## src/rtl/divider_pkg.sv

```systemverilog
// ----------------------------------------------------------------------------
// divider_pkg
// Shared types and constants for the sequential restoring divider.
//   state_t            : controller states (IDLE, RUN, DONE)
//   DEFAULT_DIVIDEND_W : default dividend / quotient width (and step count)
//   DEFAULT_DIVISOR_W  : default divisor / remainder width
//   cnt_width()        : width of the step counter, enough to hold DIVIDEND_W
// ----------------------------------------------------------------------------
package divider_pkg;

    localparam int DEFAULT_DIVIDEND_W = 8;
    localparam int DEFAULT_DIVISOR_W  = 4;
    localparam int DEFAULT_CNT_W      = $clog2(DEFAULT_DIVIDEND_W + 1);

    typedef enum logic [1:0] {
        IDLE = 2'd0,
        RUN  = 2'd1,
        DONE = 2'd2
    } state_t;

    function automatic int cnt_width(input int dividend_w);
        return $clog2(dividend_w + 1);
    endfunction

endpackage : divider_pkg

```

## src/rtl/divider_step.sv

```systemverilog
// ----------------------------------------------------------------------------
// divider_step
// One combinational restoring-division step: shift the next dividend bit into
// the partial remainder, subtract the divisor when it fits.
//   i_rem     : partial remainder r[DIVISOR_W-1:0] before the step
//   i_bit     : next dividend bit (MSB first)
//   i_divisor : divisor
//   o_rem     : partial remainder after the step
//   o_q_bit   : quotient bit produced by this step
// The remainder is carried as DIVISOR_W bits: the MSB of the DIVISOR_W+1 bit
// partial remainder is always shifted out by the next step, so only the
// shifted value r' needs the extra bit, and only for the compare.
// ----------------------------------------------------------------------------
module divider_step
    import divider_pkg::*;
#(
    parameter int DIVISOR_W = DEFAULT_DIVISOR_W
) (
    input  logic [DIVISOR_W-1:0] i_rem,
    input  logic                 i_bit,
    input  logic [DIVISOR_W-1:0] i_divisor,
    output logic [DIVISOR_W-1:0] o_rem,
    output logic                 o_q_bit
);

    logic [DIVISOR_W:0]   w_shift;
    logic [DIVISOR_W-1:0] w_diff;

    always_comb begin
        w_shift = {i_rem, i_bit};
        o_q_bit = (w_shift >= {1'b0, i_divisor});
        // When the divisor fits, r' - divisor < divisor, so the low bits of a
        // modular subtract are the whole answer. With a zero divisor the MSB
        // is dropped, which the next shift would discard anyway.
        w_diff  = w_shift[DIVISOR_W-1:0] - i_divisor;
        o_rem   = o_q_bit ? w_diff : w_shift[DIVISOR_W-1:0];
    end

endmodule : divider_step

```

## src/rtl/seq_divider.sv

```systemverilog
// ----------------------------------------------------------------------------
// seq_divider
// Sequential restoring divider: DIVIDEND_W-bit unsigned dividend divided by a
// DIVISOR_W-bit unsigned divisor, one quotient bit per clock, behind a
// start/busy/done handshake.
//   clk         : clock, rising edge
//   reset       : asynchronous, active-high reset
//   start       : request a division (ignored while busy)
//   dividend    : dividend, captured on an accepted start
//   divisor     : divisor, captured on an accepted start
//   busy        : high while iterating (RUN)
//   done        : one-cycle pulse when a new result is loaded
//   quotient    : last completed quotient
//   remainder   : last completed remainder
//   div_by_zero : last completed division had a zero divisor
//                 (only with DIVIDER_DBZ_EN)
// Build option: `define DIVIDER_DBZ_EN adds div_by_zero and short-circuits a
// zero divisor straight to DONE. Without it a zero divisor runs the normal
// algorithm, which yields quotient = all ones, remainder = dividend low bits.
// ----------------------------------------------------------------------------
module seq_divider
    import divider_pkg::*;
#(
    parameter int DIVIDEND_W = DEFAULT_DIVIDEND_W,
    parameter int DIVISOR_W  = DEFAULT_DIVISOR_W
) (
    input  logic                  clk,
    input  logic                  reset,
    input  logic                  start,
    input  logic [DIVIDEND_W-1:0] dividend,
    input  logic [DIVISOR_W-1:0]  divisor,
    output logic                  busy,
    output logic                  done,
    output logic [DIVIDEND_W-1:0] quotient,
    output logic [DIVISOR_W-1:0]  remainder
`ifdef DIVIDER_DBZ_EN
    ,
    output logic                  div_by_zero
`endif
);

    localparam int               CNT_W     = cnt_width(DIVIDEND_W);
    localparam logic [CNT_W-1:0] LAST_STEP = CNT_W'(DIVIDEND_W - 1);
    localparam logic [CNT_W-1:0] CNT_ONE   = CNT_W'(1);

    state_t                r_state;
    state_t                w_state_nxt;

    // Dividend bits shift out of the MSB while quotient bits shift into the
    // LSB, so after DIVIDEND_W steps this register holds the quotient.
    logic [DIVIDEND_W-1:0] r_dq;
    logic [DIVISOR_W-1:0]  r_divisor;
    logic [DIVISOR_W-1:0]  r_rem;
    logic [CNT_W-1:0]      r_cnt;
    logic [DIVIDEND_W-1:0] r_quotient;
    logic [DIVISOR_W-1:0]  r_remainder;

    logic                  w_accept;
    logic                  w_last;
    logic                  w_zero_skip;
    logic                  w_q_bit;
    logic [DIVISOR_W-1:0]  w_step_rem;

`ifdef DIVIDER_DBZ_EN
    logic                  r_dbz;
    assign w_zero_skip = (divisor == '0);
    assign div_by_zero = r_dbz;
`else
    assign w_zero_skip = 1'b0;
`endif

    assign w_accept  = start && (r_state != RUN);
    assign w_last    = (r_state == RUN) && (r_cnt == LAST_STEP);
    assign quotient  = r_quotient;
    assign remainder = r_remainder;

    divider_step #(
        .DIVISOR_W (DIVISOR_W)
    ) u_step (
        .i_rem     (r_rem),
        .i_bit     (r_dq[DIVIDEND_W-1]),
        .i_divisor (r_divisor),
        .o_rem     (w_step_rem),
        .o_q_bit   (w_q_bit)
    );

    // NOTE: state is updated with non-blocking assignments so every register
    // samples the values from before the edge, independent of block order.
    always_ff @(posedge clk or posedge reset) begin
        if (reset) begin
            r_state <= IDLE;
        end else begin
            r_state <= w_state_nxt;
        end
    end

    // NOTE: every output of this block gets a default before the case so no
    // path leaves a signal unassigned, which would infer a latch.
    always_comb begin
        w_state_nxt = r_state;
        busy        = 1'b0;
        done        = 1'b0;
        case (r_state)
            IDLE: begin
                if (start) begin
                    w_state_nxt = w_zero_skip ? DONE : RUN;
                end
            end
            RUN: begin
                busy = 1'b1;
                if (w_last) begin
                    w_state_nxt = DONE;
                end
            end
            DONE: begin
                done = 1'b1;
                if (start) begin
                    w_state_nxt = w_zero_skip ? DONE : RUN;
                end else begin
                    w_state_nxt = IDLE;
                end
            end
            default: w_state_nxt = IDLE;
        endcase
    end

    // Datapath: operand capture, iteration, and the result registers that
    // only change on entry to DONE.
    always_ff @(posedge clk or posedge reset) begin
        if (reset) begin
            r_dq        <= '0;
            r_divisor   <= '0;
            r_rem       <= '0;
            r_cnt       <= '0;
            r_quotient  <= '0;
            r_remainder <= '0;
`ifdef DIVIDER_DBZ_EN
            r_dbz       <= 1'b0;
`endif
        end else begin
            if (w_accept) begin
                r_dq      <= dividend;
                r_divisor <= divisor;
                r_rem     <= '0;
                r_cnt     <= '0;
            end else if (r_state == RUN) begin
                r_dq  <= {r_dq[DIVIDEND_W-2:0], w_q_bit};
                r_rem <= w_step_rem;
                r_cnt <= r_cnt + CNT_ONE;
            end

            if (w_last) begin
                r_quotient  <= {r_dq[DIVIDEND_W-2:0], w_q_bit};
                r_remainder <= w_step_rem;
`ifdef DIVIDER_DBZ_EN
                r_dbz       <= 1'b0;
            end else if (w_accept && w_zero_skip) begin
                r_quotient  <= '1;
                r_remainder <= dividend[DIVISOR_W-1:0];
                r_dbz       <= 1'b1;
`endif
            end
        end
    end

endmodule : seq_divider

```

## config.mk

```make
export PLATFORM = asap7
export DESIGN_NAME = seq_divider
export DESIGN_NICKNAME = d
export VERILOG_FILES = /design/src/rtl/divider_pkg.sv /design/src/rtl/divider_step.sv /design/src/rtl/seq_divider.sv
export SDC_FILE = /design/constraint.sdc
export NUM_CORES = 1
export LEC_CHECK = 0
export BUFFER_PORTS_ARGS = -buffer_cell BUFx2_ASAP7_75t_R
export CORE_ASPECT_RATIO = 0.6
export CORE_MARGIN = 1
export CORE_UTILIZATION = 40
export CORNER = TC
export DETAILED_ROUTE_END_ITERATION = 8
export PLACE_DENSITY = 0.72
export SETUP_SLACK_MARGIN = 15.0
export SLEW_MARGIN = 20
export SYNTH_ARGS = -nofsm -noshare
export SYNTH_HDL_FRONTEND = slang
export SYNTH_SLANG_ARGS = --single-unit
```

## constraint.sdc

```tcl
# times in ps, capacitances in fF
create_clock -name clk -period 380 [get_ports clk]
set_clock_uncertainty 10 [all_clocks]
set_input_delay 0 -clock clk [delete_from_list [all_inputs] [get_ports clk]]
set_output_delay 0 -clock clk [all_outputs]
set_load 1 [all_outputs]
```

-- Yosys cells after proc, flatten, opt, wreduce, memory -nomap -nowiden
Cells that the tools add are included.
- bits in registers: 34
- word-level logic and storage cells: 34
- equal/unequal tests: 6
- $add $sub $neg: 2
- mux-type cells: 13
- magnitude comparators: 1
- reductions and logical operators: 5
- operator list (operator ; count):
    $mux W4 ; 5
    $mux W8 ; 2
    $pmux W2 S3 ; 1
    $ge A5 B4 Y1 ; 1
    $add A4 B1 Y4 const B ; 1
    $eq A4 B3 Y1 const B ; 1
    $mux W2 ; 2
    $ne A2 B2 Y1 const B ; 2
    $sub A4 B4 Y4 ; 1
    $mux W1 ; 3
    $eq A2 B1 Y1 const B ; 1
    $eq A2 B2 Y1 const B ; 1
    $logic_and A1 B1 Y1 ; 2
    $logic_not A2 Y1 ; 1
    $ne A2 B1 Y1 const B ; 1
    $reduce_and A2 Y1 ; 1
    $reduce_bool A2 Y1 ; 1

-- Depth between registers and ports, before layout
- depth in word-level cells: 4
- mapped depth: 7
- gate-level depth less buffers: 7

-- Cells and area by module
Synthesis repeated with hierarchy kept, for this count alone.
- cells, all modules: 212
- area, all modules: 28.708 µm²
- modules (own cells, without submodules) (module ; area each (µm²) ; seq. area each (µm²) ; cells each ; times used):
    seq_divider ; 25.748 ; 12.889 ; 182 ; 1
    divider_step ; 2.960 ; 0.000 ; 30 ; 1

-- Worst setup path after synthesis
OpenSTA, ideal clock, no wires.
- kind: flip-flop to flip-flop
- from: register r_divisor[1]
- to: register r_rem[0]
- data arrival time: 229.7 ps
- path buffers: 0
- setup slack: 121.4 ps
- cell stages (with the launch flop): 7
- period minus slack after synthesis: 258.6 ps
- path through: DFFASRHQNx1 -> INVx1 -> AO22x2 -> AO221x1 -> AO21x1 -> XOR2x2 -> AO21x2
- cells in the longest elaborated chain, start to end: 4
- ends and longest elaborated chain (item ; line ; RTL):
    start: declaration ; seq_divider.sv:52 ; logic [DIVISOR_W-1:0] r_divisor;
    start signal: assignment ; seq_divider.sv:143 ; r_divisor <= divisor;
    $ge A5 B4 Y1 ; divider_step.sv:31 ; o_q_bit = (w_shift >= {1'b0, i_divisor});
    $mux W4 ; divider_step.sv:36 ; o_rem = o_q_bit ? w_diff : w_shift[DIVISOR_W-1:0];
    $mux W4 ; seq_divider.sv:146 ; end else if (r_state == RUN) begin
    $mux W4 ; seq_divider.sv:141 ; if (w_accept) begin
    end signal: assignment ; seq_divider.sv:148 ; r_rem <= w_step_rem;
    end: declaration ; seq_divider.sv:53 ; logic [DIVISOR_W-1:0] r_rem;
Every way passes these cells. The select of a mux whose other input is x is not followed.
A chain may end at the register's enable or synchronous reset.

-- Worst setup path after layout
- from: register r_state[0]
- to: register r_rem[3]
- cells in the longest elaborated chain, start to end: 3
- ends and longest elaborated chain (item ; line ; RTL):
    start: declaration ; seq_divider.sv:46 ; state_t r_state;
    start signal: assignment ; seq_divider.sv:93 ; r_state <= w_state_nxt;
    $ne A2 B1 Y1 ; seq_divider.sv:72 ; assign w_accept = start && (r_state != RUN);
    $logic_and A1 B1 Y1 ; seq_divider.sv:72 ;
    $mux W4 or $reduce_bool A2 Y1 (tied branches) ; - ;
Several ways; a longest one is shown, not always the timed one.

==> results.toml <==
[floorplanning]
initial_core_util_pct = 42.28
row_count = 22
die_h_um = 8.250
io_pins = 29
core_area_um2 = 61.59
die_w_um = 12.42
dieArea_um2 = 102.4

[synthesis]
avgSynthCellArea_um2 = 0.1471
yosysTopAreaCellShare_pct = 49.50
synth.area.top_cells = "DFFASRHQNx1, NAND2x1, OA21x2"
ys_seq_area_share_pct = 49.50
synth_seq_cells = 34
netlist_area_um2 = 26.04
syn_inst = 177
ys_types = 30
synth_area_leader_cell = "DFFASRHQNx1"
ys_warn_count = 1

[timing]
finalHoldViolations = 2
drv_slew = 0
setup_viol = 0
maxClockFrequency_ghz = 3.358
post-route-period-util_pct = 78.37
rsz0062_at_grt = "no"
max-slew-margin-rel_pct = 65.99
finalCriticalPeriod_ps = 297.8
worstMarginPinSlew_ps = 108.8
whs_ps = -1.356
setup_tns_ps = 0

[routing]
wl_per_cell_um = 1.533
dr.pass1.iters = 4
wirelength_um = 483
vias_per_cell = 5.870
drt_iter0_markers = 47
vias = 1849
drc = 0
ant_nets = 0

[setup_path]
critPathKind = "flip-flop to flip-flop"
crit_family = "buffers and inverters"
critPathMaxFanout = 19
cp_cell_sequence = "INVx2 > NAND2x1 > BUFx3 > INVx2 > NOR2x1 > AO21x1 > AO32x1"
critPathBufInv = 3
cp_slowest_stage_delay_ps = 70
crit_path_frequent_cell = "INVx2"
slowest_stage = "DFFASRHQNx1"
critPathArrivalTime_ps = 335
startpoint_type = "flip-flop"
crit_required_ps = 418
end_kind = "flip-flop"

[placed_design]
portBuffers = 28
dp_hpwl_um = 332.7
place_inst = 276
gp_congestion = 0.5498

[run_status]
violations = "negative hold slack"
status = "finished, violations left"

[power]
vdd_drop_max_mv = 6.408
power.density_nw_per_um2 = 18860
finalPower_uw = 627.1
leakage_uw = 0.02151

[global_routing]
grt.total_usage_pct = 6.147
grt_pass1_vias = 1659
grt_max_degree = 35
grt_first_pass_wirelength_um = 781
overflow = 0

[final_layout]
drive_gt1_share_pct = 42.44
fill_cells = 321
antenna_cells = 0
final_nets = 286
instances_no_fill = 315
area_growth_pct = 27.66
final_core_util_pct = 53.98

[clock_tree]
cts_made_buffers = 5
clock_sinks = 34
cts_tree = "built"
cts_buffer_depth = 2
cts_max_level = 2
clk_pin_slew_worst_paths_ps = 35
cts_resized = 0
clk_latency_ps = 53
cts-root-buf = "BUFx2"

[min_path]
holdCritPathClass = "input pin to async pin"

[flow_run]
maxCapViolations = 0
[flip-flops by register name (all words and copies together) (netlist names)]
signal     flops
r_divisor      4
r_state        2
remainder      4
quotient       8
r_dq           8
r_cnt          4
r_rem          4
[cells in the mapped netlist]
library cell	n
AO22x2	1
OA21x2	18
INVx8	1
OR2x2	1
TIEHIx1	1
FAx1	1
INVx1	27
AND3x1	4
XOR2x2	2
OR3x1	5
BUFx6f	1
AO32x1	2
XNOR2x1	2
NAND2x1	22
NOR2x1	3
OA211x2	8
AOI21x1	8
XNOR2x2	1
AO221x1	1
AO21x2	5
AND2x2	4
AOI22x1	1
OAI21x1	2
BUFx12f	1
INVx2	3
BUFx2	6
DFFASRHQNx1	34
AO21x1	10
OA31x2	1
OR3x2	1
[repair_timing]
action,in CTS,in global routing
setup buffers,0,0
setup endpoints to repair,0,0
hold buffers,30,1
endpoints found under the hold margin,48,1
[cell families after synthesis]
family,after synthesis,share of synthesized area [%]
AOI/OAI and AO/OA,57,23.85
and+or+nand+nor,40,13.49
buffers and inverters,39,9.015
DFF,34,49.50
xor gates and xnor gates,5,3.191
adders and majority gates,1,0.7839
other,1,0.1680
[final timing paths]
kind | startpoint | to | slack, ps | depth (start not counted)
max | r_state[0]$_DFFE_PP0P_ | r_rem[3]$_DFFE_PP0P_ | 82 | 7
min | reset | quotient[3]$_DFFE_PP0P_ | -1 | 5
max reg2reg | r_state[0]$_DFFE_PP0P_ | r_rem[3]$_DFFE_PP0P_ | 82 | 7
min reg2reg | r_dq[1]$_DFFE_PP0P_ | r_dq[2]$_DFFE_PP0P_ | 51 | 1
max in group asynchronous | reset | r_divisor[0]$_DFFE_PP0P_ | 323 | 5
min in group clk | dividend[3] | r_dq[3]$_DFFE_PP0P_ | 5 | 6
[tightest hold or removal path: stages]
cell and delay (ps):
BUFx2 15, BUFx2 17, BUFx2 17, INVx1 7, BUFx3 45
[routing by layer]
layer	vias up	routed length (um)	part of all wire [%]	global-route usage (%)
M7	-	0	0	0
M2	990	205	42	16.24
M3	119	198	41	9.655
M6	0	0	0	0
M4	19	63	13	2.655
M5	0	16	3.3	2.044
M1	721	-	-	-
[per-stage QoR]
step | cell area [um2] | worst slack [ps] | hold WS, ps
after floorplan | 27.48 | 121.4 | 0.6734
after global placement | 30.14 | 98.15 | 17.18
after detailed placement | 30.14 | 95.20 | 17.31
after CTS | 33.17 | 88.45 | 0.2628
after global routing | 33.24 | 73.71 | 1.062
final | 33.24 | 82.21 | -1.356
[cell usage in the layout (no fill, tap or decap)]
| master | netlist | final |
|---|---|---|
| DFFASRHQNx1 | 34 | 34 |
| XOR2x2 | 2 | 2 |
| BUFx3 | 0 | 2 |
| INVx8 | 1 | 1 |
| BUFx10 | 0 | 2 |
| AO21x2 | 5 | 5 |
| NOR2x1 | 3 | 3 |
| OR2x2 | 1 | 1 |
| OA31x2 | 1 | 1 |
| OA21x2 | 18 | 18 |
| INVx3 | 0 | 1 |
| BUFx2 | 6 | 64 |
| FAx1 | 1 | 1 |
| TIEHIx1 | 1 | 34 |
| AND3x1 | 4 | 4 |
| AO221x1 | 1 | 1 |
| OA211x2 | 8 | 8 |
| AO32x1 | 2 | 2 |
| OR3x2 | 1 | 1 |
| INVx1 | 27 | 27 |
| AO22x2 | 1 | 1 |
| AO21x1 | 10 | 10 |
| OR3x1 | 5 | 5 |
| AOI21x1 | 8 | 8 |
| AND2x2 | 4 | 4 |
| XNOR2x2 | 1 | 1 |
| NAND2x1 | 22 | 22 |
| INVx2 | 3 | 3 |
| AOI22x1 | 1 | 1 |
| XNOR2x1 | 2 | 2 |
| OAI21x1 | 2 | 2 |
[final cells by class]
class	instances	area [um2]	share of cell area, %
Sequential cell	34	12.89	38.77
Clock inverter	1	0.07290	0.2193
Multi-Input combinational cell	103	10.76	32.37
Timing Repair Buffer	61	4.476	13.46
Inverter	31	1.502	4.518
Clock buffer	7	0.7727	2.325
Tap cell	44	1.283	3.860
Tie cell	34	1.487	4.474
[where the power goes]
group	leakage, uW	total, uW	switching [uW]	internal, uW
Sequential	0.00610	228	45.3	183
Clock	0.00103	73.0	36.6	36.4
Combinational	0.0144	326	154	172
Total	0.0215	627	236	391
(Power assumes the default switching activity.)
